===== config.mk =====
export PLATFORM = ihp-sg13g2
export DESIGN_NAME = pwm_capture
export DESIGN_NICKNAME = d
export VERILOG_FILES = /design/src/rtl/pwm_capture.sv
export SDC_FILE = /design/constraint.sdc
export NUM_CORES = 1
export LEC_CHECK = 0
export ABC_CLOCK_PERIOD_IN_PS = 2200
export BUFFER_PORTS_ARGS = -buffer_cell sg13g2_buf_2
export CORE_MARGIN = 25
export CORE_UTILIZATION = 54
export DETAILED_ROUTE_END_ITERATION = 10
export PLACE_DENSITY = 0.79
export RECOVER_POWER = 25
export SYNTH_ARGS = -nofsm -noshare
export SYNTH_HDL_FRONTEND = slang
export SYNTH_SLANG_ARGS = --single-unit

===== constraint.sdc =====
create_clock -name clk -period 2.2 [get_ports clk]
set_input_delay 0.22 -clock clk [delete_from_list [all_inputs] [get_ports clk]]
set_output_delay 0.22 -clock clk [all_outputs]
set_load 0.1 [all_outputs]

===== src/rtl/pwm_capture.sv =====
// Three-channel servo PWM decoder: synchronise, glitch-filter and measure
// high time and rising-to-rising period of each input in clk cycles.
module pwm_capture #(
  parameter int unsigned FRAME_CYC   = 2000000,
  parameter int unsigned TIMEOUT_CYC = 5000000,
  parameter int unsigned FILT        = 4,
  parameter int unsigned MIN_W       = 50000,
  parameter int unsigned MAX_W       = 250000
) (
  input  logic        clk,
  input  logic        rst_n,
  input  logic        pwm_in1,
  input  logic        pwm_in2,
  input  logic        pwm_in3,
  output logic [31:0] width1,
  output logic [31:0] width2,
  output logic [31:0] width3,
  output logic [31:0] period1,
  output logic [31:0] period2,
  output logic [31:0] period3,
  output logic [2:0]  valid,
  output logic [2:0]  range_err,
  output logic [2:0]  lost
);

  localparam int FCW = (FILT > 1) ? $clog2(FILT) : 1;

  typedef enum logic [1:0] {
    ST_WAIT = 2'd0,
    ST_HIGH = 2'd1,
    ST_LOW  = 2'd2
  } state_t;

  // A frame shorter than the longest legal pulse cannot carry a servo command.
  if (FILT < 1 || FRAME_CYC <= MAX_W) begin : g_param_check
    $error("pwm_capture: FILT must be >= 1 and FRAME_CYC must exceed MAX_W");
  end

  function automatic logic [31:0] sat_inc(input logic [31:0] v);
    sat_inc = (v == 32'hFFFF_FFFF) ? v : v + 32'd1;
  endfunction

  logic [2:0]  pwm_vec;
  logic [31:0] width_arr  [3];
  logic [31:0] period_arr [3];

  assign pwm_vec = {pwm_in3, pwm_in2, pwm_in1};

  genvar gi;
  generate
    for (gi = 0; gi < 3; gi++) begin : g_ch
      logic [1:0]     sync_reg;
      logic           filt_reg;
      logic           filt_d_reg;
      logic [FCW-1:0] run_reg;
      logic [1:0]     settle_reg;
      logic           armed_reg;

      logic           rise;
      logic           fall;
      logic           edge_seen;
      logic           timeout;

      state_t         state_reg, state_next;
      logic [31:0]    hcnt_reg, hcnt_next;
      logic [31:0]    pcnt_reg, pcnt_next;
      logic [31:0]    idle_reg, idle_next;
      logic [31:0]    width_reg, width_next;
      logic [31:0]    period_reg, period_next;
      logic           valid_reg, valid_next;
      logic           rerr_reg, rerr_next;
      logic           lost_reg, lost_next;

      assign rise      = filt_reg & ~filt_d_reg;
      assign fall      = ~filt_reg & filt_d_reg;
      assign edge_seen = rise | fall;
      assign timeout   = ~edge_seen && (sat_inc(idle_reg) >= TIMEOUT_CYC);

      // Front end: synchroniser, run-length glitch filter, edge delay.
      // armed_reg blocks measuring a pulse that was already high at reset
      // release: it needs a genuine low level or a filtered fall first.
      always_ff @(posedge clk) begin
        if (!rst_n) begin
          sync_reg   <= 2'b00;
          filt_reg   <= 1'b0;
          filt_d_reg <= 1'b0;
          run_reg    <= '0;
          settle_reg <= 2'd0;
          armed_reg  <= 1'b0;
        end else begin
          sync_reg   <= {sync_reg[0], pwm_vec[gi]};
          filt_d_reg <= filt_reg;
          if (sync_reg[1] != filt_reg) begin
            if (run_reg == FCW'(FILT - 1)) begin
              filt_reg <= sync_reg[1];
              run_reg  <= '0;
            end else begin
              run_reg <= run_reg + FCW'(1);
            end
          end else begin
            run_reg <= '0;
          end
          if (settle_reg != 2'd2) begin
            settle_reg <= settle_reg + 2'd1;
          end
          if (fall || (settle_reg == 2'd2 && !sync_reg[1] && !filt_reg)) begin
            armed_reg <= 1'b1;
          end
        end
      end

      always_ff @(posedge clk) begin
        if (!rst_n) begin
          state_reg  <= ST_WAIT;
          hcnt_reg   <= '0;
          pcnt_reg   <= '0;
          idle_reg   <= '0;
          width_reg  <= '0;
          period_reg <= '0;
          valid_reg  <= 1'b0;
          rerr_reg   <= 1'b0;
          lost_reg   <= 1'b0;
        end else begin
          state_reg  <= state_next;
          hcnt_reg   <= hcnt_next;
          pcnt_reg   <= pcnt_next;
          idle_reg   <= idle_next;
          width_reg  <= width_next;
          period_reg <= period_next;
          valid_reg  <= valid_next;
          rerr_reg   <= rerr_next;
          lost_reg   <= lost_next;
        end
      end

      always_comb begin
        state_next  = state_reg;
        hcnt_next   = sat_inc(hcnt_reg);
        pcnt_next   = sat_inc(pcnt_reg);
        idle_next   = edge_seen ? 32'd0 : sat_inc(idle_reg);
        width_next  = width_reg;
        period_next = period_reg;
        valid_next  = 1'b0;
        rerr_next   = rerr_reg;
        lost_next   = lost_reg;

        case (state_reg)
          ST_WAIT: begin
            hcnt_next = hcnt_reg;
            pcnt_next = pcnt_reg;
            if (rise && armed_reg) begin
              hcnt_next  = 32'd1;
              pcnt_next  = 32'd1;
              state_next = ST_HIGH;
            end
          end
          ST_HIGH: begin
            if (fall) begin
              width_next = hcnt_reg;
              valid_next = 1'b1;
              rerr_next  = (hcnt_reg < MIN_W) || (hcnt_reg > MAX_W);
              lost_next  = 1'b0;
              state_next = ST_LOW;
            end
          end
          ST_LOW: begin
            if (rise) begin
              period_next = pcnt_reg;
              hcnt_next   = 32'd1;
              pcnt_next   = 32'd1;
              state_next  = ST_HIGH;
            end
          end
          default: begin
            state_next = ST_WAIT;
          end
        endcase

        // Only fires with no edge this cycle, so a coincident fall still publishes.
        if (timeout) begin
          lost_next  = 1'b1;
          state_next = ST_WAIT;
          idle_next  = 32'd0;
        end
      end

      assign width_arr[gi]  = width_reg;
      assign period_arr[gi] = period_reg;
      assign valid[gi]      = valid_reg;
      assign range_err[gi]  = rerr_reg;
      assign lost[gi]       = lost_reg;
    end
  endgenerate

  assign width1  = width_arr[0];
  assign width2  = width_arr[1];
  assign width3  = width_arr[2];
  assign period1 = period_arr[0];
  assign period2 = period_arr[1];
  assign period3 = period_arr[2];

endmodule


* Word level (Yosys, flattened, before mapping) *
Cells that the tools add are included.

word-level totals
  register bits after elaboration = 522
  bits in latches = 0
  bits in writable memories = 0
  ROM bits = 0
  input port bits = 5
  output and inout port bits = 201
  memories = 0

operators by class
  add/subtract/negate cells = 15
  multipliers = 0
  divide/modulo/power cells = 0
  magnitude comparators = 9
  equality and inequality tests = 36
  shift-type cells = 0
  mux-type cells = 48
  bitwise gates (word level) = 22
  reductions and logical operators = 60

operator list
  cell                     count
  $mux W32                 18
  $pmux W32 S2             6
  $add A32 B1 Y32 const B  9
  $eq A32 B32 Y1 const B   9
  $ge A32 B23 Y1 const B   3
  $gt A32 B18 Y1 const B   3
  $lt A32 B16 Y1 const B   3
  $reduce_and A2 Y1        15
  $ne A2 B2 Y1 const B     12
  $eq A2 B2 Y1 const B     9
  $mux W2                  9
  $pmux W2 S3              3
  $reduce_or A3 Y1         6
  $not A1 Y1               13
  $add A2 B1 Y2 const B    6
  $logic_and A1 B1 Y1      12
  $mux W1                  12
  $reduce_bool A2 Y1       6
  $reduce_and A3 Y1        3
  $and A1 B1 Y1            6
  $eq A2 B1 Y1 const B     3
  $logic_not A1 Y1         6
  $logic_not A2 Y1         3
  $logic_or A1 B1 Y1       6
  other kinds (3)          9

* Depth between registers and ports, before layout *
Gate-level depths: netlist of run 1.

  word-level depth = 7
  gate-level depth with buffers = 15

* Worst setup path before layout of run 1 *
OpenSTA, ideal clock, no wires.

  path type = register to register
  start point = register g_ch[0].idle_reg[0]
  end point = register g_ch[0].idle_reg[0]
  library setup time = 124 ps
  arrival = 1,638 ps
  data required time = 2,076 ps
  setup slack = 438 ps
  cell stages (with the launch flop) = 14
  path buffers = 5
  cells stage by stage = dfrbpq_1 buf_8 and4_1 buf_8 nand4_1 buf_4 nor4_2 xnor2_1 nor4_1 a221oi_1 nand3_1 buf_4 buf_8 a21oi_1

on the way
  cells in the longest elaborated chain, start to end = 5
  elaborated cells on any way between the ends = 6
  those cells by class = 1 x add/sub; 1 x order compare; 1 x eq/ne; 1 x mux; 2 x reduce/logical

ends and longest elaborated chain
  what                                                      RTL line  source
  from (decl)                                               67        logic [31:0] idle_reg, idle_next;
  from (signal assigned)                                    127       idle_reg <= idle_next;
  $add A32 B1 Y32 / $eq A32 B32 Y1 (equally long branches)  40        sat_inc = (v == 32'hFFFF_FFFF) ? v : v + 32'd1;
  $mux W32 *                                                --
  $ge A32 B23 Y1                                            77        assign timeout = ~edge_seen && (sat_inc(idle_reg) >= TIMEOUT_CYC);
  $logic_and A1 B1 Y1                                       77
  $reduce_or A3 Y1 (no source line)                         --

Mark *: on every way between the ends. The rest lies on a longest branch, timed or not.
A chain may end at the register's enable or synchronous reset.

* Worst setup path after layout of run 1 *
  start point = register g_ch[2].pcnt_reg[14]
  end point = register g_ch[2].pcnt_reg[11]

on the way
  cells in the longest elaborated chain, start to end = 4

ends and longest elaborated chain
  what                    RTL line  source
  from (decl)             66        logic [31:0] pcnt_reg, pcnt_next;
  from (signal assigned)  126       pcnt_reg <= pcnt_next;
  $eq A32 B32 Y1 *        40
  $mux W32 *              40
  $mux W32                167       if (rise) begin
  $pmux W32 S2 *          147       case (state_reg)

Marks and branches as above.

==> results of run 1 <==
## final timing paths
path | startpoint | to | slack [ps] | depth (start not counted)
setup reg to reg | g_ch[2].pcnt_reg[14] | g_ch[2].pcnt_reg[11] | 160 | 9
setup / recovery | g_ch[2].pcnt_reg[14] | g_ch[2].pcnt_reg[11] | 160 | 9
hold reg to reg | g_ch[2].sync_reg[0] | g_ch[2].sync_reg[1] | 260 | 1
hold / removal | pwm_in3 | g_ch[2].sync_reg[0] | 70 | 2
## layout make-up
class	instances	share of cell area
multi-input cells	2182	0.344
tie cells	549	0.0676
flip-flops and latches	522	0.434
clock buffers	98	0.0754
repair buffers	536	0.0701
inverters	96	0.00887
## what timing repair did
| item | CTS | global route |
|---|---|---|
| endpoints found under the hold margin | 1 | 1 |
| endpoints found under the setup margin | 0 | 36 |
| hold buffers | 1 | 1 |
| setup buffers | 0 | 4 |
| resized for setup | 0 | 0 |
## cells in the mapped netlist (25+ instances only)
| master | number | share of area |
|---|---|---|
| nor3_1 | 63 | 0.011 |
| o21ai_1 | 375 | 0.068 |
| buf_2 | 72 | 0.013 |
| nand2b_1 | 93 | 0.017 |
| nor4_1 | 40 | 0.0087 |
| inv_1 | 96 | 0.010 |
| a21o_1 | 74 | 0.019 |
| buf_1 | 394 | 0.057 |
| nand2_1 | 364 | 0.053 |
| dfrbpq_1 | 522 | 0.51 |
| and2_1 | 61 | 0.011 |
| xnor2_1 | 33 | 0.0095 |
| a22oi_1 | 106 | 0.023 |
| nand3_1 | 110 | 0.020 |
| nor2b_1 | 30 | 0.0054 |
| nor2_1 | 255 | 0.037 |
| nand4_1 | 63 | 0.014 |
| and3_1 | 32 | 0.0081 |
| a21oi_1 | 363 | 0.066 |
| and4_1 | 25 | 0.0072 |
## per-stage QoR
step | hold WS [ps] | cell area, um^2 | util | setup TNS (ps)
after CTS | 4.51 | 59100 | 0.643 | 0
after global routing | 13.5 | 58900 | 0.640 | -39.2
after global placement | 252 | 54700 | 0.594 | 0
after floorplan | 249 | 54200 | - | 0
after detailed placement | 253 | 54700 | 0.594 | 0
final | 67.9 | 58900 | 0.640 | 0
## per-layer routing
metal	vias up	wire [um]	track usage
Metal2	10300	47200	0.226
Metal5	-	37	0
Metal1	12300	-	-
Metal3	566	41900	0.152
Metal4	11	2930	0.000899
## placed cells by master (no fill, tap or decap), types with 6 or more instances in the layout
| cell | Yosys | layout |
|---|---|---|
| nor4_1 | 40 | 40 |
| nand3b_1 | 6 | 6 |
| dfrbpq_1 | 522 | 522 |
| buf_2 | 72 | 76 |
| nor2_1 | 255 | 255 |
| or3_1 | 7 | 7 |
| nor2b_1 | 30 | 30 |
| nand2_1 | 364 | 364 |
| buf_16 | 0 | 98 |
| nor3_1 | 63 | 63 |
| nand3_1 | 110 | 110 |
| or2_1 | 15 | 15 |
| and2_1 | 61 | 61 |
| a21o_1 | 74 | 74 |
| nand2b_1 | 93 | 93 |
| tielo | 1 | 27 |
| a21oi_1 | 363 | 363 |
| buf_1 | 394 | 450 |
| a22oi_1 | 106 | 106 |
| xnor2_1 | 33 | 33 |
| and3_1 | 32 | 32 |
| inv_1 | 96 | 96 |
| a221oi_1 | 13 | 13 |
| mux2_1 | 21 | 21 |
| o21ai_1 | 375 | 375 |
| xor2_1 | 21 | 21 |
| and4_1 | 25 | 25 |
| nand4_1 | 63 | 63 |
| tiehi | 1 | 522 |
## power groups by stage
stage / sequential, uW / combinational, uW / clock, uW
detailed placement: 13000 / 260 / 0
global placement: 13000 / 259 / 0
floorplan: 13000 / 204 / 0
finish: 12900 / 279 / 9480
global route: 12900 / 324 / 9900
CTS: 12900 / 263 / 9570
## kinds of logic (layout without fill, tap and decap cells)
kind of cell,after synthesis,in the layout,share of synthesized area
simple gates,1176,1176,0.202
xor+xnor,54,54,0.0156
flops,522,522,0.509
mux,21,21,0.00758
compound gates,931,931,0.179
buf+inv,582,730,0.0872
other cells,2,549,0.000289
==> summary.md, run 1 <==
| Metric | Value |
|---|---|
| Row count | `80` |
| DR WL/cell | `23.1 um` |
| Syn_area_per_cell | `15.3 um^2` |
| Initial Utilization | `0.546` |
| Worst Hold Class | `in -> reg` |
| Syn Inst Count | `3288` |
| Clk pwr share | `0.418` |
| Root Driver | `buf_16` |
| Pre-antenna DRT Iters | `5` |
| Synth Register Bits | `522` |
| Crit start category | `register` |
| Worst Skew | `13.5 ps` |
| Chip height | `between 300 and 400 um` |
| Critical Path Slowest Stage Cell | `and4_1` |
| Total number of vias | `23200` |
| Nets | `3975` |
| Power Total | `roughly 23000 uW` |
| Max-fanout violation count | `1` |
| WP data required | `between 2000 and 2500 ps` |
| First-pass GRT wire length | `146000 um` |
| Die Wd | `approximately 360 um` |
| CTS buffer count | `between 80 and 90` |
| GRT Overall Usage | `0.0931` |
| Max Freq | `0.490 GHz` |
| Path type of the worst setup path | `reg -> reg` |
| Area Overhead vs Synth | `17.3%` |
| Final setup fails | `0` |
| CTS tree | `built` |
| Total grt overflow | `0` |
| Fin crit period | `2040 ps` |
| Pins Over Slew Limit | `0` |
| Clock latency on the worst-skew pair | `340 ps` |
| Peak supply drop | `8.62 mV` |
| Pin count of the biggest net entering global routing | `17` |
| GP Congestion | `0.528` |
| Pwr per Cell Area | `385 nW/um^2` |
| Synth warn | `1` |
| Iter 0 DRT Violations | `1351` |
| CP Data Arrival Time | `between 2000 and 2500 ps` |
| Leakage | `2.37 uW` |
| Post-route insts no fill | `3983` |
| FF/Latch Area | `25600 um^2` |
| Worst-Margin Slew | `between 500 and 600 ps` |
| NetSw | `3270 uW` |
| Synthesized area | `50200 um^2` |
| Post-DP HPWL | `68500 um` |
| Crit Path Max Fanout | `8` |
| Sw frac | `0.144` |
| Failing checks | `max-fanout violations` |
| CP top delay family | `simple AND/OR/NAND/NOR gates` |
| Fill count | `4666` |
| Vias in the first global route | `23000` |
| Status | `finished, violations left` |
| Buf/Inv on CP | `1` |
| Tap cell count | `0` |
| Max Cap Viol | `0` |
| Place WS | `109 ps` |
| WL final | `92100 um` |
| Antenna diodes | `0` |
| Post-synthesis sequential area ratio | `0.509` |
| Slew headroom | `0.780` |
| Critical Path Max Stage Delay | `300 ps` |
| Antenna violations before repair | `0` |
| Multi-input gate area | `~20000 um^2` |
| Main flop type after synthesis | `dfrbpq_1` |
| Synth cell types | `34` |
| Max Buffers Root-to-Sink | `3` |
| Layout cell share with drive strength beyond 1 | `0.0475` |
| P_int | `19400 uW` |
| Fin. Hold Viols | `0` |
| DRC violations left | `0` |
| I/O pins | `206` |
| ANT nets after route | `0` |
| H-tree levels | `4` |
| Core area | `92000 um^2` |
| Worst setup EP type | `register` |
| Die area | `between 100000 and 150000 um^2` |
| Combinational Power Share | `0.012` |
| Flop pwr share | `0.570` |
| Clock sinks | `522` |
| I/O Buffers | `205` |
| Cell count after placement | `3879` |
| CP Cell Sequence | `nand4_1 > nor4_2 > and4_1 > nand2b_1 > or2_1 > buf_1 > o21ai_1 > a22oi_1 > nor2_1` |
| Final worst slack | `159 ps` |
| Worst-path clk slew | `~20 ps` |
| Period utilisation layout | `0.928` |
| Via density | `5.83` |
No activity file was read; power rests on OpenSTA's default activity.
==> inputs of run 2 (changes only) <==
Settings changed: RECOVER_POWER 25 to default.
==> run 2 against run 1 <==
Compared with the run above: the flow still finishes with violations (max-fanout violations); global-route usage did not move; sequential power barely moved; core utilization is 0.29 points higher; count of clock-buffer cells in the layout is the same; non-clock buffer count unchanged; highest routed layer unchanged; routed wire length about the same; clock skew hardly changed; power barely moved; critical path type unchanged; combinational power is essentially flat; register-to-register slack is essentially flat; clock power is essentially flat.
==> summary.md, run 2 (synthesized netlist as in run 1, its figures left out) <==
| Metric | Value |
|---|---|
| Nets | `3975` |
| Most frequent cells in the layout | `dfrbpq_1 (522), tiehi (522), o21ai_1 (375)` |
| WP data required | `2410 ps` |
| Cell count after placement | `3879` |
| Fin area | `~59000 um^2` |
| DR WL/cell | `roughly 23 um` |
| Worst Reg2Reg Path Length in Cells | `9` |
| First-pass GRT wire length | `~150000 um` |
| Final worst slack | `169 ps` |
| Worst-Margin Slew | `498 ps` |
| Pin count of the biggest net entering global routing | `17` |
| WHS Path Cells | `2` |
| Status | `finished, violations left` |
| I/O pins | `206` |
| I/O Buffers | `205` |
| Initial Utilization | `0.546` |
| Antenna violations before repair | `0` |
| Worst Hold Class | `in -> reg` |
| Final setup fails | `0` |
| WHS Endpoint | `g_ch[2].sync_reg[0]` |
| Crit Path Max Fanout | `8` |
| Fin. Hold Viols | `0` |
| Pwr per Cell Area | `~380 nW/um^2` |
| Vias in the first global route | `between 20000 and 25000` |
| NetSw | `3270 uW` |
| Peak supply drop | `8.62 mV` |
| Flop pwr share | `0.570` |
| Die Wd | `355 um` |
| Iter 0 DRT Violations | `1349` |
| Clock latency on the worst-skew pair | `between 300 and 400 ps` |
| Chip height | `roughly 360 um` |
| Total grt overflow | `0` |
| DRC violations left | `0` |
| Via density | `5.83` |
| Max Cap Viol | `0` |
| Max-fanout violation count | `1` |
| Pins Over Slew Limit | `0` |
| Max Buffers Root-to-Sink | `3` |
| Period utilisation layout | `0.923` |
| ANT nets after route | `0` |
| CTS tree | `built` |
| Path type of the worst setup path | `reg -> reg` |
| Row count | `80` |
| CP Cell Sequence | `nand4_1 > nor4_2 > and4_1 > nand2b_1 > or2_1 > buf_1 > o21ai_1 > a22oi_1 > nor2_1` |
| Failing checks | `max-fanout violations` |
| H-tree levels | `4` |
| FF-to-FF setup slack | `170 ps` |
| Die area | `126000 um^2` |
| CTS buffer count | `between 80 and 90` |
| CP Data Arrival Time | `2240 ps` |
| Buf/Inv on CP | `1` |
| Post-route insts no fill | `3983` |
| Crit start category | `register` |
| Placed cell area | `54700 um^2` |
| GRT Overall Usage | `0.0931` |
| Leakage | `2.37 uW` |
| Sw frac | `0.144` |
| Root Driver | `buf_16` |
| P_int | `just under 20000 uW` |
| Worst Skew | `13.5 ps` |
| Area Overhead vs Synth | `17.8%` |
| Layout cell share with drive strength beyond 1 | `0.0849` |
| Place WS | `109 ps` |
| Clk pwr share | `0.418` |
| Clock sinks | `522` |
| Max Freq | `0.492 GHz` |
| Post-DP HPWL | `68500 um` |
| Setup TNS | `0 ps` |
| Core area | `92000 um^2` |
| Worst-path clk slew | `20 ps` |
| Combinational Power Share | `0.012` |
| Hold Startpoint | `pwm_in3` |
| WL final | `just over 90000 um` |
| Fin crit period | `2030 ps` |
| Antenna diodes | `0` |
| Worst setup EP type | `register` |
| CP top delay family | `simple AND/OR/NAND/NOR gates` |
| Tap cell count | `0` |
| R2R Path Start | `g_ch[2].pcnt_reg[14]` |
| Fin util | `0.643` |
| Total number of vias | `23200` |
| Pre-antenna DRT Iters | `5` |
| FF-to-FF End | `g_ch[2].pcnt_reg[11]` |
| Critical Path Slowest Stage Cell | `and4_1` |
| GP Congestion | `~0.53` |
| Cell depth of the worst setup path | `9` |
| Critical Path Max Stage Delay | `300 ps` |
| # resized after CTS | `0` |
| Slew headroom | `0.801` |
-- run 2: cell count changes in the layout (fill, tap and decap cells not counted) --
cell,change
buf_2,+149
buf_1,-149
-- run 2: metrics by stage --
stage / power, uW / hold WS (ps)
CTS: 22800 / 4.51
detailed placement: 13300 / 253
global route: 23200 / 13.5
floorplan: 13200 / 249
finish: 22700 / 71.1
global placement: 13300 / 252
-- run 2: worst max path at each step --
| stage | start | end |
|---|---|---|
| final | g_ch[2].pcnt_reg[14] | g_ch[2].pcnt_reg[11] |
| after global routing | g_ch[2].idle_reg[0] | g_ch[2].idle_reg[2] |
| after CTS | g_ch[0].idle_reg[0] | g_ch[0].idle_reg[4] |
| after detailed placement | g_ch[0].idle_reg[0] | g_ch[0].idle_reg[4] |
| after global placement | g_ch[0].idle_reg[0] | g_ch[0].idle_reg[0] |
| after floorplan | g_ch[0].idle_reg[0] | g_ch[0].idle_reg[0] |
-- run 2: what timing repair did --
item / 4_1_cts / 5_1_grt
endpoints found under the hold margin: 1 / 1
endpoints found under the setup margin: 0 / 36
setup buffers: 0 / 4
hold buffers: 1 / 1
-- run 2: routing by layer --
metal   global-route usage  wire length [um]  vias up
Metal1                   -                 -    12300
Metal2               0.226             47400    10300
Metal3               0.152             41700      575
Metal4            0.000899              2970       12
Metal5                   0                77        -
-- run 2: cell type report --
type                            count  area, um^2
Multi-Input combinational cell   2182       20300
Sequential cell                   522       25600
Tie cell                          549        3980
Inverter                           96         523
Timing Repair Buffer              536        4400
Clock buffer                       98        4450
Fill cell                        4584       32800
-- run 2: power by group through the flow --
stage | Sequential, uW | Combinational [uW] | Clock (uW)
2_1_floorplan | 13000 | 204 | 0
3_3_place_gp | 13000 | 259 | 0
3_5_place_dp | 13000 | 260 | 0
4_1_cts | 12900 | 263 | 9570
5_1_grt | 12900 | 324 | 9900
6_report | 12900 | 280 | 9480
==> inputs of run 3 (changes only) <==
Settings changed: CAP_MARGIN from default to 10, CORE_UTILIZATION 54 to 45, CTS_BUF_LIST from default to sg13g2_buf_8, PLACE_DENSITY 0.79 to 0.68.
==> run 3 against run 2 <==
Compared with the run above: largest cell class unchanged; sequential share of layout area grew 1.6 points; global-route usage shrank 1.4 points; final cell count hardly changed; first-iteration DRC count down 26%; final area is 3.6% lower; core utilization shrank 13 points; the run still ends with max-fanout violations unresolved; worst setup slack worse by 24 ps.
==> summary.md, run 3 (synthesized netlist as in run 1, its figures left out) <==
| Metric | Value |
|---|---|
| FF-to-FF setup slack | `~140 ps` |
| Fin. Hold Viols | `0` |
| Crit Path Max Fanout | `6` |
| Worst Reg2Reg Path Length in Cells | `11` |
| Flop pwr share | `0.682` |
| Total number of vias | `23100` |
| DRC violations left | `0` |
| Pwr per Cell Area | `332 nW/um^2` |
| Post-DP HPWL | `69800 um` |
| Clock latency on the worst-skew pair | `roughly 380 ps` |
| Fin crit period | `2060 ps` |
| Final setup fails | `0` |
| First-pass GRT wire length | `145000 um` |
| CP Launch Point | `g_ch[0].idle_reg[0]` |
| Die Wd | `~380 um` |
| Area Overhead vs Synth | `13.6%` |
| Worst setup EP type | `register` |
| Critical Path Max Stage Delay | `~240 ps` |
| Most frequent cells in the layout | `dfrbpq_1 (522), tiehi (522), o21ai_1 (375)` |
| Max Cap Viol | `0` |
| CP most frequent cell | `buf_1` |
| Crit start category | `register` |
| GRT Overall Usage | `0.0791` |
| Tap cell count | `0` |
| WHS Path Cells | `3` |
| NetSw | `2720 uW` |
| Chip height | `384 um` |
| DR WL/cell | `23.0 um` |
| Worst-path clk slew | `30 ps` |
| Worst-Margin Slew | `387 ps` |
| Hold Startpoint | `rst_n` |
| FF-to-FF End | `g_ch[0].idle_reg[13]` |
| I/O pins | `206` |
| CP Cell Sequence | `and4_1 > nand4_1 > buf_2 > nor4_2 > xnor2_1 > nor4_1 > a221oi_1 > nand3_1 > buf_1 > buf_1 > a21oi_1` |
| Antenna diodes | `0` |
| CP Data Arrival Time | `2300 ps` |
| Fin area | `57100 um^2` |
| Worst Skew | `roughly 12 ps` |
| Post-route insts no fill | `3984` |
| Critical Path Slowest Stage Cell | `dfrbpq_1` |
| Clk pwr share | `0.303` |
| Pins Over Slew Limit | `0` |
| Die area | `148000 um^2` |
| Status | `finished, violations left` |
| I/O Buffers | `205` |
| Power Total | `about 19000 uW` |
| ANT nets after route | `0` |
| Nets | `3974` |
| Layout cell share with drive strength beyond 1 | `0.0853` |
| Combinational Power Share | `0.015` |
| Peak supply drop | `6.10 mV` |
| Period utilisation layout | `0.934` |
| Max Buffers Root-to-Sink | `3` |
| Max-fanout violation count | `1` |
| Fill count | `6434` |
| Total grt overflow | `0` |
| GP Congestion | `0.527` |
| Slew headroom | `0.845` |
| Leakage | `3.58 uW` |
| Via density | `5.79` |
| Iter 0 DRT Violations | `between 900 and 1000` |
| Initial Utilization | `0.453` |
| Sw frac | `0.143` |
| Worst Hold Class | `in -> reg` |
| Max Freq | `0.487 GHz` |
| CTS buffer count | `between 80 and 90` |
| R2R Path Start | `g_ch[0].idle_reg[0]` |
| Placed cell area | `54600 um^2` |
| Path type of the worst setup path | `reg -> reg` |
| CTS tree | `built` |
| Vias in the first global route | `23100` |
| Pin count of the biggest net entering global routing | `17` |
| Row count | `88` |
| Clock sinks | `~520` |
| Pre-antenna DRT Iters | `5` |
| Failing checks | `max-fanout violations` |
| Core area | `about 110000 um^2` |
| Cell count after placement | `around 3900` |
| H-tree levels | `4` |
| Root Driver | `buf_8` |
| Antenna violations before repair | `0` |
| WP data required | `approximately 2500 ps` |
| WHS Endpoint | `g_ch[0].pcnt_reg[7]` |
| Hold_ws | `117 ps` |
| WL final | `91700 um` |
| P_int | `16200 uW` |
run 3: cell count changes in the layout (fill, tap and decap cells not counted), sizes merged:
cell,before,now
buf,632,630
inv,96,98
dlygate4sd3,2,3
run 3: layout make-up:
class	count	area, um^2	area share
clock inverter	2	12.7	0.000223
tie	549	3980	0.0698
sequential	522	25600	0.448
clock buffer	98	2310	0.0405
inverter	96	523	0.00916
multi-input combinational	2182	20300	0.356
timing repair buffer	535	4340	0.0761
run 3: stage by stage:
step | util | worst slack [ps] | TNS, ps
2_1_floorplan | - | 438 | 0
3_3_place_gp | 0.492 | 177 | 0
4_1_cts | 0.513 | 48.4 | 0
5_1_grt | 0.514 | -12.2 | -38.6
6_report | 0.514 | 145 | 0
3_5_place_dp | 0.492 | 55.8 | 0
run 3: critical path, delay by kind of cell, from the launching register on:
| kind | cells | cell delay [ps] |
|---|---|---|
| AO/OA/AOI/OAI | 2 | 260 |
| XOR/XNOR | 1 | 180 |
| AND/OR/NAND/NOR | 5 | 810 |
| flip-flops | 1 | 240 |
| buffers and inverters | 3 | 430 |
run 3: per-layer routing:
metal   wire (um)  global-route usage
Metal5         42                   0
Metal3      42300               0.132
Metal2      47100               0.189
Metal4       2250            0.000312
run 3: how the worst max path moves through the flow:
stage	end	cells after the start
final	g_ch[0].idle_reg[13]	11
after global routing	g_ch[0].idle_reg[1]	11
after CTS	g_ch[0].idle_reg[1]	10
after detailed placement	g_ch[0].idle_reg[1]	10
after global placement	g_ch[0].idle_reg[13]	10
after floorplan	g_ch[0].idle_reg[0]	13
run 3: power by group through the flow:
stage / registers [uW] / logic [uW] / clock network [uW]
after floorplan: 13000 / 204 / 0
after detailed placement: 13000 / 264 / 0
after global placement: 13000 / 263 / 0
after CTS: 12900 / 267 / 5860
final: 12900 / 277 / 5740
after global routing: 12900 / 328 / 6220
run 3: timing repair:
| item | 4_1_cts | 5_1_grt |
|---|---|---|
| endpoints found under the hold margin | 2 | 1 |
| hold buffers | 2 | 1 |
| setup endpoints to repair | 0 | 44 |
| setup buffers | 0 | 9 |
| resized for setup | 0 | 4 |
